The PDK used here is IHP SG13G2 with a modified .lib file: the timing, capacitance and power values were changed, while the .lef, .gds and wire RC files are unchanged. All results below are for the modified .lib, and differ from what the original PDK gives.

===== src/rtl/pipeline_ctrl_pkg.sv =====
// Shared definitions for the pipeline interlock.
//   state_t              : FSM encoding, also driven out on the debug "state" port
//   MEM_WAIT_MAX_DEFAULT : default consecutive mem_busy budget before mem_timeout
//   WAIT_CNT_W           : width of the memory wait counter
//   PERF_CNT_W           : width of the optional performance counters
//                          (INTERLOCK_PERF_CNT_EN)
package pipeline_ctrl_pkg;

  typedef enum logic [1:0] {
    RUN        = 2'd0,
    LOAD_STALL = 2'd1,
    MEM_WAIT   = 2'd2,
    FLUSH      = 2'd3
  } state_t;

  localparam int unsigned MEM_WAIT_MAX_DEFAULT = 255;
  localparam int          WAIT_CNT_W           = 8;
  localparam int          PERF_CNT_W           = 32;

endpackage


===== src/rtl/pipeline_interlock_if.sv =====
// Hazard-request / stage-control bundle between hazard detection and the
// interlock.
//   Requests (master -> slave) : stall_req, mem_busy, branch_taken
//   Controls (slave -> master) : PC_Write, IFID_Write, IDEX_Write, EXMEM_Write,
//                                IFID_Flush, IDEX_Bubble, MEMWB_Bubble
// Signalling: there is no valid/ready pair. Each request is a level that is
// sampled every clock and acts in the same cycle. Each control is a
// combinational level that is valid for the whole cycle and is consumed by
// the stage registers on the next rising edge. No request is latched for
// later.
interface pipeline_interlock_if;

  logic stall_req;
  logic mem_busy;
  logic branch_taken;

  logic PC_Write;
  logic IFID_Write;
  logic IDEX_Write;
  logic EXMEM_Write;
  logic IFID_Flush;
  logic IDEX_Bubble;
  logic MEMWB_Bubble;

  modport master (
    output stall_req, mem_busy, branch_taken,
    input  PC_Write, IFID_Write, IDEX_Write, EXMEM_Write,
    input  IFID_Flush, IDEX_Bubble, MEMWB_Bubble
  );

  modport slave (
    input  stall_req, mem_busy, branch_taken,
    output PC_Write, IFID_Write, IDEX_Write, EXMEM_Write,
    output IFID_Flush, IDEX_Bubble, MEMWB_Bubble
  );

endinterface


===== src/rtl/sat_counter.sv =====
// Saturating up-counter. It holds at all-ones. clr has priority over inc.
//   clk, rst_n : clock and asynchronous active-low reset (count -> 0)
//   inc        : add one this cycle unless already saturated
//   clr        : synchronous clear
//   count      : current value
module sat_counter #(
  parameter int WIDTH = 8
) (
  input  logic             clk,
  input  logic             rst_n,
  input  logic             inc,
  input  logic             clr,
  output logic [WIDTH-1:0] count
);

  always_ff @(posedge clk or negedge rst_n) begin
    if (!rst_n) begin
      count <= '0;
    end else if (clr) begin
      count <= '0;
    end else if (inc && (count != '1)) begin
      count <= count + WIDTH'(1);
    end
  end

endmodule


===== src/rtl/pipeline_interlock.sv =====
// Pipeline interlock: turns hazard requests into stage register enables and
// bubble/flush controls. Priority is mem_busy > branch_taken > stall_req.
// Controls are combinational, so a request acts in the cycle it appears.
//   clk, rst_n  : clock, asynchronous active-low reset
//   bus         : pipeline_interlock_if.slave (requests in, controls out)
//   state       : current FSM state (RUN=0, LOAD_STALL=1, MEM_WAIT=2, FLUSH=3)
//   mem_timeout : sticky; mem_busy was held for MEM_WAIT_MAX consecutive cycles
//   proto_err   : sticky; stall_req was honoured in two consecutive cycles
// Optional feature INTERLOCK_PERF_CNT_EN adds these saturating 32-bit outputs:
//   stall_cycles    : number of cycles spent in LOAD_STALL
//   flush_count     : number of cycles in which a branch flush was applied
//   mem_wait_cycles : number of cycles in which mem_busy froze the pipe
module pipeline_interlock
  import pipeline_ctrl_pkg::*;
#(
  parameter int unsigned MEM_WAIT_MAX = MEM_WAIT_MAX_DEFAULT
) (
  input  logic                  clk,
  input  logic                  rst_n,
  pipeline_interlock_if.slave   bus,
  output logic [1:0]            state,
  output logic                  mem_timeout,
  output logic                  proto_err
`ifdef INTERLOCK_PERF_CNT_EN
  ,
  output logic [PERF_CNT_W-1:0] stall_cycles,
  output logic [PERF_CNT_W-1:0] flush_count,
  output logic [PERF_CNT_W-1:0] mem_wait_cycles
`endif
);

  state_t                cur_state, next_state;
  logic                  mem_req, br_req, st_req;
  logic                  pc_w, ifid_w, idex_w, exmem_w;
  logic                  ifid_fl, idex_bb, memwb_bb;
  logic                  stall_act;
  logic [WAIT_CNT_W-1:0] wait_cnt;
  logic                  timeout_hit;

  // Requests are masked by rst_n. While reset is held, the controls therefore
  // show the RUN idle values, and a stall or wait stops at once.
  assign mem_req = bus.mem_busy     & rst_n;
  assign br_req  = bus.branch_taken & rst_n;
  assign st_req  = bus.stall_req    & rst_n;

  always_ff @(posedge clk or negedge rst_n) begin
    if (!rst_n) cur_state <= RUN;
    else        cur_state <= next_state;
  end

  always_comb begin
    next_state = RUN;
    pc_w       = 1'b1;
    ifid_w     = 1'b1;
    idex_w     = 1'b1;
    exmem_w    = 1'b1;
    ifid_fl    = 1'b0;
    idex_bb    = 1'b0;
    memwb_bb   = 1'b0;
    stall_act  = 1'b0;
    if (mem_req) begin
      // Freeze the whole front of the pipe and let WB drain a bubble.
      pc_w       = 1'b0;
      ifid_w     = 1'b0;
      idex_w     = 1'b0;
      exmem_w    = 1'b0;
      memwb_bb   = 1'b1;
      next_state = MEM_WAIT;
    end else if (br_req) begin
      ifid_fl    = 1'b1;
      idex_bb    = 1'b1;
      next_state = FLUSH;
    end else if (st_req && (cur_state != FLUSH)) begin
      // In FLUSH, ID holds a squashed instruction, so a load-use stall
      // request from it is stale and is ignored.
      pc_w       = 1'b0;
      ifid_w     = 1'b0;
      idex_bb    = 1'b1;
      stall_act  = 1'b1;
      next_state = LOAD_STALL;
    end
  end

  assign bus.PC_Write     = pc_w;
  assign bus.IFID_Write   = ifid_w;
  assign bus.IDEX_Write   = idex_w;
  assign bus.EXMEM_Write  = exmem_w;
  assign bus.IFID_Flush   = ifid_fl;
  assign bus.IDEX_Bubble  = idex_bb;
  assign bus.MEMWB_Bubble = memwb_bb;
  assign state            = cur_state;

  // wait_cnt holds the number of consecutive busy cycles before this one.
  // It clears on the first idle cycle.
  sat_counter #(.WIDTH(WAIT_CNT_W)) u_wait_cnt (
    .clk   (clk),
    .rst_n (rst_n),
    .inc   (mem_req),
    .clr   (~mem_req),
    .count (wait_cnt)
  );

  // Including the current cycle, the busy run is wait_cnt + 1. The flag sets
  // on the edge where that run reaches MEM_WAIT_MAX.
  assign timeout_hit = mem_req &&
    (({{(32-WAIT_CNT_W){1'b0}}, wait_cnt} + 32'd1) >= MEM_WAIT_MAX);

  always_ff @(posedge clk or negedge rst_n) begin
    if (!rst_n) begin
      mem_timeout <= 1'b0;
      proto_err   <= 1'b0;
    end else begin
      if (timeout_hit)                           mem_timeout <= 1'b1;
      if (stall_act && (cur_state == LOAD_STALL)) proto_err  <= 1'b1;
    end
  end

`ifdef INTERLOCK_PERF_CNT_EN
  logic flush_act;
  assign flush_act = br_req & ~mem_req;

  sat_counter #(.WIDTH(PERF_CNT_W)) u_stall_cnt (
    .clk(clk), .rst_n(rst_n), .inc(cur_state == LOAD_STALL), .clr(1'b0),
    .count(stall_cycles)
  );
  sat_counter #(.WIDTH(PERF_CNT_W)) u_flush_cnt (
    .clk(clk), .rst_n(rst_n), .inc(flush_act), .clr(1'b0),
    .count(flush_count)
  );
  sat_counter #(.WIDTH(PERF_CNT_W)) u_memw_cnt (
    .clk(clk), .rst_n(rst_n), .inc(mem_req), .clr(1'b0),
    .count(mem_wait_cycles)
  );
`endif

endmodule


===== src/flat_wrapper.sv =====
// flat-port wrapper written by rule: the top's interface ports become plain ports
module pipeline_interlock_flat import pipeline_ctrl_pkg::*;
#(
  parameter int unsigned MEM_WAIT_MAX = MEM_WAIT_MAX_DEFAULT
)
  (clk, rst_n, state, mem_timeout, proto_err, bus_stall_req, bus_mem_busy, bus_branch_taken, bus_PC_Write, bus_IFID_Write, bus_IDEX_Write, bus_EXMEM_Write, bus_IFID_Flush, bus_IDEX_Bubble, bus_MEMWB_Bubble);
  pipeline_interlock_if bus_i ();
  input  logic clk;
  input  logic rst_n;
  output logic [1:0] state;
  output logic mem_timeout;
  output logic proto_err;
  input wire logic [$bits(bus_i.stall_req)-1:0] bus_stall_req;
  input wire logic [$bits(bus_i.mem_busy)-1:0] bus_mem_busy;
  input wire logic [$bits(bus_i.branch_taken)-1:0] bus_branch_taken;
  output wire logic [$bits(bus_i.PC_Write)-1:0] bus_PC_Write;
  output wire logic [$bits(bus_i.IFID_Write)-1:0] bus_IFID_Write;
  output wire logic [$bits(bus_i.IDEX_Write)-1:0] bus_IDEX_Write;
  output wire logic [$bits(bus_i.EXMEM_Write)-1:0] bus_EXMEM_Write;
  output wire logic [$bits(bus_i.IFID_Flush)-1:0] bus_IFID_Flush;
  output wire logic [$bits(bus_i.IDEX_Bubble)-1:0] bus_IDEX_Bubble;
  output wire logic [$bits(bus_i.MEMWB_Bubble)-1:0] bus_MEMWB_Bubble;
  assign bus_i.stall_req = bus_stall_req;
  assign bus_i.mem_busy = bus_mem_busy;
  assign bus_i.branch_taken = bus_branch_taken;
  assign bus_PC_Write = bus_i.PC_Write;
  assign bus_IFID_Write = bus_i.IFID_Write;
  assign bus_IDEX_Write = bus_i.IDEX_Write;
  assign bus_EXMEM_Write = bus_i.EXMEM_Write;
  assign bus_IFID_Flush = bus_i.IFID_Flush;
  assign bus_IDEX_Bubble = bus_i.IDEX_Bubble;
  assign bus_MEMWB_Bubble = bus_i.MEMWB_Bubble;
  pipeline_interlock #(.MEM_WAIT_MAX(MEM_WAIT_MAX)) u_core (.clk(clk), .rst_n(rst_n), .bus(bus_i), .state(state), .mem_timeout(mem_timeout), .proto_err(proto_err));
endmodule

===== config.mk =====
export PLATFORM = ihp-sg13g2
export DESIGN_NAME = pipeline_interlock_flat
export DESIGN_NICKNAME = d
export VERILOG_FILES = /design/src/rtl/pipeline_ctrl_pkg.sv /design/src/rtl/pipeline_interlock_if.sv /design/src/rtl/sat_counter.sv /design/src/rtl/pipeline_interlock.sv /design/src/flat_wrapper.sv
export SDC_FILE = /design/constraint.sdc
export NUM_CORES = 1
export LEC_CHECK = 0
export BUFFER_PORTS_ARGS = -buffer_cell sg13g2_buf_1
export CAP_MARGIN = 20
export CORE_AREA = 18 18 81 84
export DETAILED_ROUTE_END_ITERATION = 6
export DIE_AREA = 0 0 99 102
export LIB_FILES = /design/modified/sg13g2_stdcell_typ_1p20V_25C.lib
export PLACE_DENSITY = 0.45
export RECOVER_POWER = 50
export SLEW_MARGIN = 20
export SYNTH_ARGS = -nofsm -noshare
export SYNTH_HDL_FRONTEND = slang
export SYNTH_HIERARCHICAL = 1
export SYNTH_SLANG_ARGS = --single-unit

===== constraint.sdc =====
create_clock -name clk -period 2.2 [get_ports clk]
set_clock_uncertainty 0.2 [all_clocks]
set_input_delay 0.55 -clock clk [delete_from_list [all_inputs] [get_ports clk]]
set_output_delay 0.55 -clock clk [all_outputs]
set_load 0.01 [all_outputs]

===== ihp-sg13g2_excerpts/config.mk =====
# Excerpt of ihp-sg13g2/config.mk
# The design's config.mk overrides what is set with ?=.
export DONT_USE_CELLS += \
sg13g2_lgcp_1 \
sg13g2_sighold \
sg13g2_slgcp_1 \
sg13g2_dfrbp_2
export IO_PLACER_V ?= Metal2
export IO_PLACER_H ?= Metal3
export CORE_MARGIN ?= 17.5
export PLACE_DENSITY ?= 0.65
export MIN_ROUTING_LAYER    ?= Metal2
export MAX_ROUTING_LAYER    ?= Metal5

===== ihp-sg13g2_excerpts/tech.lef =====
# Excerpt of ihp-sg13g2/lef/sg13g2_tech.lef
LAYER Metal2
  TYPE ROUTING ;
  DIRECTION VERTICAL ;
  PITCH 0.48 ;
  WIDTH 0.20 ;
END Metal2
LAYER Metal3
  TYPE ROUTING ;
  DIRECTION HORIZONTAL ;
  PITCH 0.42 ;
  WIDTH 0.20 ;
END Metal3
LAYER Metal4
  TYPE ROUTING ;
  DIRECTION VERTICAL ;
  PITCH 0.48 ;
  WIDTH 0.20 ;
END Metal4
LAYER Metal5
  TYPE ROUTING ;
  DIRECTION HORIZONTAL ;
  PITCH 0.42 ;
  WIDTH 0.20 ;
END Metal5
# Excerpt of ihp-sg13g2/lef/sg13g2_stdcell.lef
SITE CoreSite
  CLASS CORE ;
  SIZE 0.48 BY 3.78 ;
END CoreSite

===== ihp-sg13g2_excerpts/setRC.tcl =====
# Excerpt of ihp-sg13g2/setRC.tcl
# kohm/um and pF/um, for estimates until the routed wires are extracted.
set_layer_rc -layer Metal2 -resistance 2.53519E-03 -capacitance 1.69121E-04
set_layer_rc -layer Metal3 -resistance 1.54329E-03 -capacitance 1.82832E-04
set_layer_rc -layer Metal4 -resistance 6.31424E-04 -capacitance 1.66454E-04
set_layer_rc -layer Metal5 -resistance 6.84051E-04 -capacitance 8.57431E-05
set_wire_rc -signal -resistance 2.07259E-03 -capacitance 1.73072E-04
set_wire_rc -clock -resistance 2.48603E-03 -capacitance 1.44812E-04

===== ihp-sg13g2_excerpts/modified/cells.lib =====
/* Modified .lib (not the original IHP SG13G2 values) */
/* An excerpt, not the whole library; the values are the modified ones that the flow read. Cells:
   for some kinds of gate, the type with the most total area after synthesis (run 1). Some cells of
   the worst setup path after synthesis (run 1) are included. Some of that path's arcs have their
   delay table, with only the index points near the path's slews and loads. Of an arc's conditions,
   only those that set its delay on the path are kept. The other tables are samples, cut to their
   first index points. Everything else is left out. */
/* /design/modified/sg13g2_stdcell_typ_1p20V_25C.lib (modified) */
library (sg13g2_stdcell_typ_1p20V_25C) {
  delay_model : table_lookup;
  capacitive_load_unit (1,pf);
  leakage_power_unit : "1pW";
  time_unit : "1ns";
  voltage_unit : "1V";
  input_threshold_pct_fall : 50;
  input_threshold_pct_rise : 50;
  nom_voltage : 1.2;
  output_threshold_pct_fall : 50;
  output_threshold_pct_rise : 50;
  slew_lower_threshold_pct_fall : 20;
  slew_lower_threshold_pct_rise : 20;
  slew_upper_threshold_pct_fall : 80;
  slew_upper_threshold_pct_rise : 80;
  power_lut_template (POWER_7x7ds1) {
    variable_1 : input_transition_time;
    variable_2 : total_output_net_capacitance;
  }
  lu_table_template (TIMING_DELAY_7x7ds1) {
    variable_1 : input_net_transition;
    variable_2 : total_output_net_capacitance;
  }
  power_lut_template (passive_POWER_7x1ds1) {
    variable_1 : input_transition_time;
  }
  cell (sg13g2_a21oi_1) {
    area : 9.072;
    cell_leakage_power : 190.032;
    pin (Y) {
      direction : "output";
      function : "!((A1*A2)+B1)";
      timing () {
        related_pin : "A1";
        timing_sense : negative_unate;
        timing_type : combinational;
        cell_rise (TIMING_DELAY_7x7ds1) {
          index_1 ("0.0186, 0.0966, 0.174");
          index_2 ("0.001, 0.0234, 0.039");
          values ( \
            "0.0600451, 0.22874, 0.343982", \
            "0.0929892, 0.270287, 0.386072", \
            "0.111023, 0.305219, 0.422477" \
          );
        }
      }
      internal_power () {
        related_pin : "B1";
        rise_power (POWER_7x7ds1) {
          index_1 ("0.0186, 0.0966");
          index_2 ("0.001, 0.0234");
          values ( \
            "0.00156539, 0.00187772", \
            "0.0015239, 0.00170401" \
          );
        }
      }
    }
    pin (A1) {
      direction : "input";
      capacitance : 0.00304406;
    }
    pin (A2) {
      direction : "input";
      capacitance : 0.00307998;
    }
    pin (B1) {
      direction : "input";
      capacitance : 0.00290707;
    }
  }
  cell (sg13g2_and2_1) {
    area : 9.072;
    cell_leakage_power : 213.296;
    pin (X) {
      direction : "output";
      function : "(A*B)";
      timing () {
        related_pin : "B";
        timing_sense : positive_unate;
        timing_type : combinational;
        cell_rise (TIMING_DELAY_7x7ds1) {
          index_1 ("0.0186, 0.0966, 0.174");
          index_2 ("0.001, 0.0234, 0.039");
          values ( \
            "0.0722817, 0.142501, 0.186963", \
            "0.103818, 0.174842, 0.219361", \
            "0.125317, 0.197564, 0.242141" \
          );
        }
        cell_fall (TIMING_DELAY_7x7ds1) {
          index_1 ("0.0186, 0.0966, 0.174");
          index_2 ("0.001, 0.0234");
          values ( \
            "0.0626737, 0.120324", \
            "0.0993132, 0.158117", \
            "0.123279, 0.183458" \
          );
        }
      }
    }
    pin (A) {
      direction : "input";
      capacitance : 0.00241543;
    }
    pin (B) {
      direction : "input";
      capacitance : 0.00240931;
    }
  }
  cell (sg13g2_buf_1) {
    area : 7.2576;
    cell_leakage_power : 141.206;
    pin (X) {
      direction : "output";
      function : "A";
      timing () {
        related_pin : "A";
        timing_sense : positive_unate;
        timing_type : combinational;
        cell_rise (TIMING_DELAY_7x7ds1) {
          index_1 ("0.0186, 0.0966, 0.174");
          index_2 ("0.001, 0.0234, 0.039");
          values ( \
            "0.0680902, 0.157982, 0.217681", \
            "0.113675, 0.204442, 0.264239", \
            "0.14219, 0.233967, 0.29365" \
          );
        }
      }
    }
    pin (A) {
      direction : "input";
      capacitance : 0.00217285;
    }
  }
  cell (sg13g2_dfrbpq_1) {
    area : 48.9888;
    cell_leakage_power : 474.78;
    pin (Q) {
      direction : "output";
      function : "IQ";
      timing () {
        related_pin : "CLK";
        timing_sense : non_unate;
        timing_type : rising_edge;
        cell_rise (TIMING_DELAY_7x7ds1) {
          index_1 ("0.0186, 0.0966");
          index_2 ("0.001, 0.0234");
          values ( \
            "0.161001, 0.228203", \
            "0.199699, 0.267493" \
          );
        }
      }
    }
    pin (CLK) {
      direction : "input";
      capacitance : 0.00329592;
      internal_power () {
        rise_power (passive_POWER_7x1ds1) {
          index_1 ("0.0186, 0.0966, 0.174");
          values ( \
            "0.00839557, 0.00810198, 0.00812204" \
          );
        }
      }
    }
    pin (D) {
      direction : "input";
      capacitance : 0.00168935;
    }
    pin (RESET_B) {
      direction : "input";
      capacitance : 0.00605313;
    }
    ff (IQ,IQN) {
      clear : "RESET_B'";
      clocked_on : "CLK";
      next_state : "D";
    }
  }
  cell (sg13g2_inv_1) {
    area : 5.4432;
    cell_leakage_power : 56.7029;
    pin (Y) {
      direction : "output";
      function : "!(A)";
      timing () {
        related_pin : "A";
        timing_sense : negative_unate;
        timing_type : combinational;
        cell_rise (TIMING_DELAY_7x7ds1) {
          index_1 ("0.0186, 0.0966, 0.174");
          index_2 ("0.001, 0.0234");
          values ( \
            "0.0275567, 0.113762", \
            "0.0533768, 0.170688", \
            "0.0662755, 0.21578" \
          );
        }
      }
    }
    pin (A) {
      direction : "input";
      capacitance : 0.00235131;
    }
  }
  cell (sg13g2_mux2_1) {
    area : 18.144;
    cell_leakage_power : 401.533;
    pin (X) {
      direction : "output";
      function : "(!S*A0)+(S*A1)";
      timing () {
        related_pin : "S";
        timing_sense : negative_unate;
        timing_type : combinational;
        when : "(A0 * !A1)";
        cell_fall (TIMING_DELAY_7x7ds1) {
          index_1 ("0.174, 0.3294, 0.6408");
          index_2 ("0.001, 0.0234");
          values ( \
            "0.330485, 0.443152", \
            "0.382667, 0.495495", \
            "0.458993, 0.571862" \
          );
        }
      }
    }
    pin (A0) {
      direction : "input";
      capacitance : 0.00333666;
    }
    pin (A1) {
      direction : "input";
      capacitance : 0.00346153;
    }
    pin (S) {
      direction : "input";
      capacitance : 0.00606037;
    }
  }
  cell (sg13g2_nand2_1) {
    area : 7.2576;
    cell_leakage_power : 86.9328;
    pin (Y) {
      direction : "output";
      function : "!(A*B)";
    }
    pin (A) {
      direction : "input";
      capacitance : 0.00274163;
    }
    pin (B) {
      direction : "input";
      capacitance : 0.00282921;
    }
  }
  cell (sg13g2_nand4_1) {
    area : 10.8864;
    pin (Y) {
      direction : "output";
      function : "!(A*B*C*D)";
      timing () {
        related_pin : "D";
        timing_sense : negative_unate;
        timing_type : combinational;
        cell_fall (TIMING_DELAY_7x7ds1) {
          index_1 ("0.0966, 0.174");
          index_2 ("0.001, 0.0234");
          values ( \
            "0.13708, 0.365381", \
            "0.15939, 0.394929" \
          );
        }
      }
    }
    pin (A) {
      direction : "input";
      capacitance : 0.00272748;
    }
    pin (B) {
      direction : "input";
      capacitance : 0.00285982;
    }
    pin (C) {
      direction : "input";
      capacitance : 0.00287762;
    }
    pin (D) {
      direction : "input";
      capacitance : 0.00284937;
    }
  }
  cell (sg13g2_nor2_1) {
    area : 7.2576;
    cell_leakage_power : 95.362;
    pin (Y) {
      direction : "output";
      function : "!(A+B)";
      timing () {
        related_pin : "B";
        timing_sense : negative_unate;
        timing_type : combinational;
        cell_rise (TIMING_DELAY_7x7ds1) {
          index_1 ("0.0966, 0.174, 0.3294");
          index_2 ("0.001, 0.0234");
          values ( \
            "0.104973, 0.365738", \
            "0.127214, 0.425608", \
            "0.157566, 0.530759" \
          );
        }
      }
      internal_power () {
        related_pin : "B";
        rise_power (POWER_7x7ds1) {
          index_1 ("0.0186, 0.0966");
          index_2 ("0.001, 0.0234");
          values ( \
            "0.00122381, 0.00145271", \
            "0.0011781, 0.00131394" \
          );
        }
      }
    }
    pin (A) {
      direction : "input";
      capacitance : 0.00331434;
    }
    pin (B) {
      direction : "input";
      capacitance : 0.00318178;
    }
  }
  cell (sg13g2_o21ai_1) {
    area : 9.072;
    cell_leakage_power : 151.968;
    pin (Y) {
      direction : "output";
      function : "!((A1+A2)*B1)";
      timing () {
        related_pin : "A1";
        timing_sense : negative_unate;
        timing_type : combinational;
        cell_rise (TIMING_DELAY_7x7ds1) {
          index_1 ("0.0186, 0.0966");
          index_2 ("0.001, 0.0234");
          values ( \
            "0.0882308, 0.295188", \
            "0.12586, 0.337962" \
          );
        }
      }
    }
    pin (A1) {
      direction : "input";
      capacitance : 0.00313554;
    }
    pin (A2) {
      direction : "input";
      capacitance : 0.00310676;
    }
    pin (B1) {
      direction : "input";
      capacitance : 0.00298496;
    }
  }
  cell (sg13g2_or2_1) {
    area : 9.072;
    cell_leakage_power : 195.321;
    pin (X) {
      direction : "output";
      function : "(A+B)";
      timing () {
        related_pin : "A";
        timing_sense : positive_unate;
        timing_type : combinational;
        cell_rise (TIMING_DELAY_7x7ds1) {
          index_1 ("0.0186, 0.0966, 0.174");
          index_2 ("0.001, 0.0234");
          values ( \
            "0.107097, 0.232448", \
            "0.177708, 0.304053", \
            "0.223244, 0.351242" \
          );
        }
      }
    }
    pin (A) {
      direction : "input";
      capacitance : 0.00254281;
    }
    pin (B) {
      direction : "input";
      capacitance : 0.00236603;
    }
  }
  cell (sg13g2_xnor2_1) {
    area : 14.5152;
    cell_leakage_power : 218.139;
    pin (Y) {
      direction : "output";
      function : "!(A^B)";
      timing () {
        related_pin : "A";
        timing_sense : non_unate;
        timing_type : combinational;
        cell_rise (TIMING_DELAY_7x7ds1) {
          index_1 ("0.0186, 0.0966, 0.174");
          index_2 ("0.001, 0.0234, 0.039");
          values ( \
            "0.097369, 0.333683, 0.494661", \
            "0.146669, 0.391264, 0.552893", \
            "0.177294, 0.440997, 0.604023" \
          );
        }
      }
    }
    pin (A) {
      direction : "input";
      capacitance : 0.00539692;
    }
    pin (B) {
      direction : "input";
      capacitance : 0.00488478;
    }
  }
}

(results with the modified .lib)
Cells and area after synthesis (run 1), for the excerpt's cell types
instances and area
  cell              count  area of all instances (µm²)
  dfrbpq_1          12     587.9
  nor2_1            8      58.1
  a21oi_1           5      45.4
  nand2_1           6      43.5
  and2_1            4      36.3
  mux2_1            2      36.3
  o21ai_1           3      27.2
  inv_1             4      21.8
  nand4_1           2      21.8
  buf_1             2      14.5
  xnor2_1           1      14.5
  or2_1             1      9.1
  other types (10)  18     185.1
  all cells         68     1101.3

Worst setup path after synthesis (run 1), arc by arc
No wires, ideal clock.

launch
  kind = input -> register
  arrival at the input port = 0.5500 ns

arcs
  cell     arc   edge in and out  input slew (ns)  output load (pF)  arc delay (ns)
  and2_1   B->X  rise->rise       0.0000           0.0234            0.1349
  nand4_1  D->Y  rise->fall       0.1073           0.0147            0.2809
  nor2_1   B->Y  fall->rise       0.2494           0.0061            0.2184
  mux2_1   S->X  rise->fall       0.1896           0.0024            0.3425
  and2_1   B->X  fall->fall       0.0586           0.0017            0.0833

end of the path
  data arrival time = 1.6100 ns
  data required time = 1.8792 ns
  path slack = 0.2692 ns

(results with the modified .lib)
==> impl_metrics.csv, run 1 <==
group,metric,value,unit
synth,synth_area,1100,um^2
timing,period_minus_slack,2070,ps
layout,seq_area,588,um^2
timing,setup_viol,0,
hold_path,hp-class,"reg -> reg",
floorplanning,core,4010,um^2
synth,ys.flop_type,"dfrbpq_1",
global_route,grt_pass1_vias,527,
floorplanning,rows,17,
synth,yosysWarnings,5,
pwr,ir_drop,1.49,mV
synth,synth_common_cells,"dfrbpq_1 (12), nor2_1 (8), nand2_1 (6)",
routing,wire_per_inst,21.4,um
global_route,grt_pass1_wl,3220,um
timing,relSlewSlack,89.3,%
timing,drv_fanout,0,
synth,synth_comb_area_leader,"simple AND/OR/NAND/NOR gates",
floorplanning,die_w,99,um
floorplanning,initial_core_util,27.5,%
clocking,numCtsBuffers,3,
synth,yosys-mux-area-fraction,3.29,%
floorplanning,die_h,102,um
layout,fin_area,1280,um^2
clocking,clock_latency,250,ps
floorplanning,dieArea,10100,um^2
routing,totalWireLength,1950,um
routing,metal2Wirelength,1210,um
global_route,grt_usage,2.98,%
global_route,grt_remaining_overflow,0,
worst_setup_path,required,1450,ps
timing,period_share,94.0,%
timing,finalHoldViolations,0,
synth,yosys.area.top_type,"dfrbpq_1",
routing,vias_per_cell,5.66,
timing,fmax,484,MHz
clocking,cts_tree,"built",
placement,dp_hpwl,1580,um
timing,rsz0062_at_grt,"no",
pwr,p_per_area,253,nW/um^2
run_status,status,"finished, final reports clean",
placement,gp_congestion,0.457,
clocking,cts_root_buf,"buf_2",
synth,synth_cells,68,
synth,synth-seq-cells,12,
synth,yosys-top-cells-area,"dfrbpq_1 (53%), nor2_1 (5.3%), a21oi_1 (4.1%)",
synth,synth_seq_area_share,53.4,%
floorplanning,ios,16,
synth,synth.avg_cell_area,16.2,um^2
routing,dr_wl_metal3,738,um
run,drv_cap,0,
timing,drv_slew,0,
timing,fin_setup_tns,0,ps
synth,synth-xor-area-share,1.32,%
timing,fin_hold_ws,133,ps
layout,nets,98,
routing,drt-initial-drc-count,37,
synth,yosysTopAreaCellShare,53.4,%
clocking,cts_setup_buffers,0,
global_route,grt_max_degree,7,
synth,synth.most_common_cell,"dfrbpq_1",
global_route,antenna_found_initial,0,
layout,multiInputGateArea,477,um^2
synth,synth_fp_nets,73,
synth,ys_types,22,
clocking,clock_sinks,12,
layout,drive_gt1_share,9.89,%
clocking,clk_path_buf_depth,2,
layout,fill_cells,268,
layout,diodes,0,
placement,portBuffers,15,
worst_setup_path,cp-end-kind,"output port",
pwr,finalPower,325,uW
layout,area_growth,16.5,%
timing,worst_pin_slew,268,ps
clocking,htreeDepth,1,
worst_setup_path,worst-setup-path-type,"in -> out",
routing,firstDrtPassIters,4,
worst_setup_path,arrival,1320,ps
synth,synth_compound_area_share,9.06,%
routing,detail-route-antenna-nets,0,
clocking,cts.clk_slew.worst_paths,100,ps
worst_setup_path,crit_fanout,4,
pwr,cellLeakagePower,182,nW
placement,placed_cell_area,1250,um^2
floorplanning,tap_cells,0,
routing,vias,515,
clocking,ctsHoldBuffers,0,
routing,drcViolationCount,0,
worst_setup_path,start_kind,"input port",
routing,route.metal4.wl,0,um
synth,synth-simple-area-share,29.0,%
==> flip-flops by register name, indices dropped and copies added (netlist names) <==
signal	flops
u_core/u_wait_cnt/count	8
u_core/proto_err	1
u_core/state	2
u_core/mem_timeout	1
==> where the power goes <==
| part | internal (mW) | total, mW | switching, mW |
|---|---|---|---|
| sequential | 0.226 | 0.229 | 0.00231 |
| combinational | 0.00854 | 0.0258 | 0.0173 |
| clock | 0.0222 | 0.0702 | 0.0478 |
| total | 0.257 | 0.325 | 0.0674 |
==> logic make-up (layout without fill, tap and decap cells) <==
kind of cell           after synthesis  in the layout
AO/OA/AOI/OAI                       10             10
XOR/XNOR                             1              1
buffers and inverters                7             30
flip-flops                          12             12
multiplexers                         2              2
AND/OR/NAND/NOR                     36             36
==> through the flow <==
| stage | utilization, % | instances | setup slack (ps) |
|---|---|---|---|
| CTS | 31.8 | 91 | 69.3 |
| floorplan | - | 68 | 269 |
| detailed placement | 31.1 | 88 | 69.4 |
| global route | 32.0 | 91 | 42.7 |
| global placement | 31.1 | 88 | 76.7 |
| finish | 32.0 | 91 | 133 |
==> path summary, 6_finish.rpt <==
check,start,end,cells after the start,slack (ps)
max in group asynchronous,rst_n,u_core/u_wait_cnt/count[5]$_DFFE_PN0P_,3,850
min in group asynchronous,rst_n,u_core/u_wait_cnt/count[2]$_DFFE_PN0P_,2,610
worst max-delay path,rst_n,bus_IDEX_Bubble,4,130
worst min register to register,u_core/proto_err$_DFFE_PN0P_,u_core/proto_err$_DFFE_PN0P_,1,130
worst max register to register,u_core/u_wait_cnt/count[2]$_DFFE_PN0P_,u_core/u_wait_cnt/count[4]$_DFFE_PN0P_,5,730
worst min-delay path,u_core/proto_err$_DFFE_PN0P_,u_core/proto_err$_DFFE_PN0P_,1,130
==> worst max-delay path, stage by stage <==
cell and delay (ps):
buf_1 120, nor2b_2 240, nor2b_2 240, buf_1 160
==> routing by layer <==
metal | GRT usage [%] | part of all wire [%] | vias up
Metal5 | 0 | 0 | -
Metal4 | 0 | 0 | 0
Metal3 | 4.05 | 38 | 0
Metal2 | 8.32 | 62 | 230
Metal1 | - | - | 285
==> layout make-up <==
class,count,share of cell area [%]
clock buffer,3,2.12
multi-input combinational,49,37.2
inverter,5,2.26
sequential,12,45.8
timing repair buffer,22,12.6
==> what timing repair did <==
action                                 in CTS  in global routing
endpoints found under the hold margin       0                  0
setup endpoints to repair                   0                  1
resized for setup                           0                  2
==> layout by cell type, fill, tap and decap left out <==
cell and count:
a21o_1 1, a21oi_1 5, a21oi_2 1, and2_1 4, and4_1 1, buf_1 21, buf_2 4, dfrbpq_1 12
inv_1 4, inv_2 1, mux2_1 2, nand2_1 6, nand2b_1 1, nand3_1 3, nand4_1 2, nor2_1 8
nor2b_1 2, nor2b_2 2, nor3_1 4, nor3_2 1, nor4_1 1, o21ai_1 3, or2_1 1, xnor2_1 1
No activity file was read; power rests on OpenSTA's default activity.
==> inputs of run 2 (changes only) <==
--- a/config.mk
+++ b/config.mk
@@ -8,3 +8,2 @@
 export BUFFER_PORTS_ARGS = -buffer_cell sg13g2_buf_1
-export CAP_MARGIN = 20
 export CORE_AREA = 18 18 81 84
==> constraint.sdc (replaced) <==
create_clock -name clk -period 2.2 [get_ports clk]
set_clock_uncertainty 0.2 [all_clocks]
set_input_delay 0.22 -clock clk [delete_from_list [all_inputs] [get_ports clk]]
set_output_delay 0.22 -clock clk [all_outputs]
set_load 0.01 [all_outputs]
(results with the modified .lib)
==> run 2 against run 1 <==
Compared with the run above: setup slack better by 480 ps; via count is 1.4% lower; first-iteration DRC count is 19% higher; total power is 0.50% lower; non-clock buffer count is 4 lower; clock power is 0.6% lower; fmax is 30% higher; sequential power hardly changed.
==> impl_metrics.csv, run 2 (synthesis gave the netlist of run 1 again) <==
group,metric,value,unit
routing,wire_per_inst,22.7,um
worst_setup_path,crit_path_end,"u_core/u_wait_cnt/count[5]$_DFFE_PN0P_",
worst_setup_path,worst-setup-path-type,"reg -> reg",
clocking,numCtsBuffers,3,
routing,drcViolationCount,0,
timing,setup_viol,0,
worst_setup_path,required,2140,ps
floorplanning,ios,16,
layout,fin_area,1250,um^2
layout,final_cell_mix,"buf_1 (17), dfrbpq_1 (12), nor2_1 (8)",
routing,drt-initial-drc-count,44,
clocking,clock_latency,250,ps
layout,area_growth,13.2,%
timing,drv_slew,0,
routing,detail-route-antenna-nets,0,
floorplanning,die_w,99,um
layout,utilization,31.1,%
floorplanning,core,4010,um^2
clocking,cts_resized,0,
run_status,status,"finished, final reports clean",
worst_setup_path,cp_slowest_cell,"mux2_1",
pwr,pwr-share-comb,7.6,%
pwr,ir_drop,1.15,mV
placement,portBuffers,15,
layout,drive_gt1_share,8.05,%
timing,fin_setup_tns,0,ps
floorplanning,die_h,102,um
pwr,intPower,256,uW
timing,period_minus_slack,1590,ps
pwr,switchingPower,66.7,uW
pwr,p_per_area,259,nW/um^2
layout,regMostFlops,"u_core/u_wait_cnt/count",
clocking,ctsHoldBuffers,0,
worst_setup_path,r2r_slack,610,ps
pwr,cellLeakagePower,179,nW
run,drv_cap,0,
timing,fmax,630,MHz
worst_setup_path,cp-end-kind,"flop",
clocking,clk_path_buf_depth,2,
placement,dp.cells,84,
worst_setup_path,r2r-end,"u_core/u_wait_cnt/count[5]$_DFFE_PN0P_",
worst_setup_path,arrival,1530,ps
timing,fin_hold_ws,101,ps
pwr,p_seq_share,70.8,%
timing,period_share,72.2,%
global_route,grt_max_degree,9,
pwr,p_clk_share,21.6,%
layout,final_common_cell,"buf_1",
floorplanning,dieArea,10100,um^2
clocking,cts_root_buf,"buf_2",
timing,drv_fanout,0,
global_route,grt_usage,3.09,%
global_route,antenna_found_initial,0,
worst_setup_path,crit_path_cell_trace,"nand4_1 > nor2_1 > mux2_1 > and2_1",
worst_setup_path,path_depth,4,
worst_setup_path,slowest_delay,350,ps
routing,totalWireLength,1970,um
global_route,grt_pass1_vias,550,
routing,firstDrtPassIters,2,
worst_setup_path,critPathTopFamily,"simple AND/OR/NAND/NOR gates",
timing,rsz0062_at_grt,"no",
layout,nets,94,
global_route,grt_remaining_overflow,0,
hold_path,hold_start,"bus_mem_busy",
layout,fill_cells,287,
worst_setup_path,crit_fanout,5,
timing,relSlewSlack,87.0,%
clocking,cts_tree,"built",
floorplanning,initial_core_util,27.5,%
layout,fin_cells,87,
floorplanning,rows,17,
worst_setup_path,critPathLaunch,"u_core/u_wait_cnt/count[2]$_DFFE_PN0P_",
routing,vias,508,
timing,worst_pin_slew,325,ps
floorplanning,tap_cells,0,
placement,placed_cell_area,1220,um^2
layout,largest_reg_flops,8,
worst_setup_path,worstRegToRegCells,4,
worst_setup_path,r2r-start,"u_core/u_wait_cnt/count[2]$_DFFE_PN0P_",
placement,dp_hpwl,1590,um
pwr,p_sw_share,20.7,%
worst_setup_path,start_kind,"flop",
placement,gp_congestion,0.458,
layout,diodes,0,
worst_setup_path,crit_buf_inv,0,
clocking,clock_sinks,12,
clocking,cts_setup_buffers,0,
hold_path,hp-class,"in -> reg",
routing,vias_per_cell,5.84,
clocking,cts.clk_slew.worst_paths,100,ps
timing,finalHoldViolations,0,
clocking,htreeDepth,1,
global_route,grt_pass1_wl,3330,um
-- run 2: cell count changes in the layout (fill, tap and decap cells not counted), sizes merged --
| cell | change |
|---|---|
| buf | -4 |
-- run 2: worst min-delay path, delay by kind of cell --
kind,cells,cell delay (ps)
buffers and inverters,2,160
AOI/OAI and AO/OA,1,100
-- run 2: worst min-delay path by stage --
stage | end | slack (ps) | cells after the start
3_3_place_gp | u_core/proto_err$_DFFE_PN0P_ | 100 | 1
5_1_grt | u_core/state[0]$_DFF_PN0_ | 80 | 3
3_5_place_dp | u_core/proto_err$_DFFE_PN0P_ | 110 | 1
2_1_floorplan | u_core/mem_timeout$_DFFE_PN0P_ | 120 | 0
6_report | u_core/state[1]$_DFF_PN0_ | 100 | 3
4_1_cts | u_core/state[0]$_DFF_PN0_ | 70 | 3
-- run 2: power groups by stage --
stage | clock, mW | combinational (mW) | sequential, mW
floorplan | 0 | 0.00938 | 0.236
global route | 0.0838 | 0.0286 | 0.229
finish | 0.0698 | 0.0245 | 0.229
global placement | 0 | 0.0257 | 0.235
CTS | 0.0752 | 0.0257 | 0.229
detailed placement | 0 | 0.0256 | 0.235
-- run 2: area by class of cell --
cell class                 count  area, um^2  area share [%]
clock buffer                   3        27.2            2.18
inverter                       5        29.0            2.33
multi-input combinational     49         470            37.7
sequential                    12         588            47.2
timing repair buffer          18         132            10.6
-- run 2: metrics by stage --
step                      power (mW)  setup slack [ps]
final                          0.323               611
after global routing           0.341               515
after CTS                      0.329               619
after detailed placement       0.261               361
after global placement         0.261               362
after floorplan                0.246               599
-- run 2: per-layer routing --
layer	GRT usage [%]	routed length, um	up-vias
Metal3	4.46	748	7
Metal5	0	0	-
Metal2	8.27	1220	225
Metal1	-	-	276
Metal4	0	9	0
==> inputs of run 3 (changes only) <==
Settings changed: ABC_AREA set to 1, PLACE_DENSITY 0.45 to 0.48.
Clock period 2.2 ns to 1.5 ns, I/O delays scaled along.
(results with the modified .lib)
==> run 3 against run 2 <==
Compared with the run above: the run now ends with negative hold slack, negative setup slack unresolved; die area stayed put; sequential power is 42% higher; via count is 33% higher; sequential share of layout area is 8.8 points lower; critical path type unchanged.
==> impl_metrics.csv, run 3 <==
group,metric,value,unit
routing,wire_per_inst,19.5,um
layout,largest_reg_flops,8,
worst_setup_path,r2r-end,"u_core/u_wait_cnt/count[6]$_DFFE_PN0P_",
clocking,clock_latency,250,ps
timing,relSlewSlack,86.2,%
synth,synth.avg_cell_area,14.4,um^2
worst_setup_path,r2r-start,"u_core/u_wait_cnt/count[0]$_DFFE_PN0P_",
worst_setup_path,arrival,1470,ps
global_route,antenna_found_initial,0,
timing,worst_slack,-42.6,ps
run_status,violations,"negative hold slack, negative setup slack",
placement,place_ws,49.7,ps
synth,synth_compound_area_share,5.26,%
worst_setup_path,crit_fanout,6,
timing,period_share,103,%
synth,yosysTopAreaCellShare,48.6,%
synth,synth_fp_nets,89,
layout,fin_area,1530,um^2
synth,synth-seq-cells,12,
layout,drive_gt1_share,12.2,%
synth,synth_cells,84,
hold_path,hp-class,"in -> reg",
timing,drv_fanout,0,
pwr,ir_drop,1.47,mV
clocking,ctsHoldBuffers,3,
floorplanning,die_w,99,um
global_route,grt_usage,3.53,%
synth,yosysWarnings,5,
layout,final_common_cell,"buf_1",
timing,setup_viol,6,
run_status,status,"finished with violations",
floorplanning,rows,17,
floorplanning,tap_cells,0,
global_route,grt_max_degree,9,
layout,utilization,38.2,%
timing,rsz0062_at_grt,"yes",
routing,firstDrtPassIters,4,
placement,dp_hpwl,1800,um
synth,synth-xor-area-share,1.20,%
layout,nets,130,
clocking,cts.clk_slew.worst_paths,100,ps
clocking,clk_path_buf_depth,2,
synth,ys.flop_type,"dfrbpq_1",
routing,detail-route-antenna-nets,0,
routing,vias,674,
placement,placed_cell_area,1410,um^2
synth,synth_comb_area_leader,"simple AND/OR/NAND/NOR gates",
clocking,clock_sinks,12,
global_route,grt_pass1_vias,659,
synth,yosys-top-cells-area,"dfrbpq_1 (49%), nand2_1 (11%), nand3_1 (8.3%)",
floorplanning,initial_core_util,30.1,%
synth,synth-simple-area-share,37.1,%
synth,yosys-mux-area-fraction,0,%
placement,portBuffers,15,
layout,regMostFlops,"u_core/u_wait_cnt/count",
global_route,grt_remaining_overflow,0,
floorplanning,dieArea,10100,um^2
hold_path,hold_start,"bus_branch_taken",
clocking,cts_root_buf,"buf_2",
hold_path,min_path_cells,3,
clocking,cts_tree,"built",
layout,area_growth,26.7,%
layout,final_cell_mix,"buf_1 (33), nand2_1 (18), dfrbpq_1 (12)",
worst_setup_path,required,1430,ps
synth,synth_common_cells,"nand2_1 (18), dfrbpq_1 (12), nand3_1 (11)",
clocking,htreeDepth,1,
timing,worst_pin_slew,346,ps
hold_path,hold_path_end,"u_core/state[0]$_DFF_PN0_",
global_route,grt_pass1_wl,3800,um
worst_setup_path,r2r_slack,-40,ps
synth,synth_seq_area_share,48.6,%
synth,synth.most_common_cell,"nand2_1",
clocking,numCtsBuffers,3,
worst_setup_path,worst-setup-path-type,"reg -> reg",
synth,yosys.area.top_type,"dfrbpq_1",
timing,finalHoldViolations,1,
timing,period_minus_slack,1540,ps
timing,drv_slew,0,
routing,vias_per_cell,5.48,
pwr,cellLeakagePower,164,nW
worst_setup_path,worstRegToRegCells,8,
worst_setup_path,start_kind,"flop",
synth,ys_types,20,
routing,drt-initial-drc-count,73,
worst_setup_path,cp-end-kind,"flop",
timing,fin_hold_ws,-21.5,ps
floorplanning,die_h,102,um
pwr,p_per_area,308,nW/um^2
floorplanning,core,4010,um^2
run,drv_cap,0,
layout,fill_cells,276,
layout,diodes,0,
placement,gp_congestion,0.469,
routing,totalWireLength,2400,um
floorplanning,ios,16,
routing,drcViolationCount,0,
synth,synth_area,1210,um^2
timing,fmax,648,MHz
==> run 3: changes by cell type after synthesis, sizes merged, moves of 2 or more <==
cell / change
nand2: +14
nand3: +8
inv: +6
nor2: -4
nor2b: -4
nor3: -4
and3: +3
nand2b: +3
nand4: +3
and2: -2
mux2: -2
==> run 3: layout make-up <==
| type | instances | area [um^2] | area share, % |
|---|---|---|---|
| Inverter | 11 | 74.4 | 4.86 |
| Multi-Input combinational cell | 58 | 526 | 34.4 |
| Clock buffer | 3 | 27.2 | 1.78 |
| Sequential cell | 12 | 588 | 38.4 |
| Timing Repair Buffer | 39 | 316 | 20.6 |
==> run 3: metrics by stage <==
| stage | setup TNS, ps | power, mW | std cells | hold WS [ps] |
|---|---|---|---|---|
| finish | -171 | 0.471 | 123 | -21.5 |
| detailed placement | 0 | 0.373 | 111 | 108 |
| floorplan | 0 | 0.353 | 84 | 48.3 |
| CTS | 0 | 0.478 | 117 | -37.3 |
| global route | -1170 | 0.495 | 123 | -17.3 |
| global placement | 0 | 0.372 | 111 | 104 |
==> run 3: power by group <==
group | switching [mW] | internal, mW
clock | 0.0689 | 0.0325
combinational | 0.0295 | 0.0150
sequential | 0.00144 | 0.324
total | 0.0999 | 0.371
==> run 3: worst max-delay path: stages (launching register included) <==
cell and delay (ps):
dfrbpq_1 220, and2_2 100, nand4_1 180, inv_2 80, nand4_1 200, nand2_2 150
buf_2 150, nand3_1 80, nand2_1 60
==> run 3: repair_timing <==
| action | CTS | global route |
|---|---|---|
| setup endpoints to repair | 0 | 9 |
| resized for setup | 0 | 3 |
| setup buffers | 0 | 6 |
| endpoints found under the hold margin | 3 | 1 |
==> run 3: cells by family after synthesis <==
logic type	count (synthesis)
AO/OA/AOI/OAI	7
buffers and inverters	14
XOR/XNOR	1
AND/OR/NAND/NOR	50
flip-flops	12
==> run 3: metal layers <==
layer	wire length (um)	global-route usage, %	up-vias	share of wire (%)
Metal1	-	-	363	-
Metal2	1410	10.1	286	59
Metal3	851	4.57	25	35
Metal4	138	0	0	5.8
Metal5	0	0	-	0
==> run 3: how the worst max path moves through the flow <==
stage | startpoint | to | depth (start not counted)
after floorplan | bus_mem_busy | u_core/u_wait_cnt/count[6]$_DFFE_PN0P_ | 8
after global placement | bus_mem_busy | u_core/u_wait_cnt/count[6]$_DFFE_PN0P_ | 9
after detailed placement | u_core/u_wait_cnt/count[0]$_DFFE_PN0P_ | u_core/u_wait_cnt/count[6]$_DFFE_PN0P_ | 8
after global routing | u_core/u_wait_cnt/count[0]$_DFFE_PN0P_ | u_core/u_wait_cnt/count[2]$_DFFE_PN0P_ | 8
final | u_core/u_wait_cnt/count[0]$_DFFE_PN0P_ | u_core/u_wait_cnt/count[6]$_DFFE_PN0P_ | 8
after CTS | u_core/u_wait_cnt/count[0]$_DFFE_PN0P_ | u_core/u_wait_cnt/count[6]$_DFFE_PN0P_ | 8
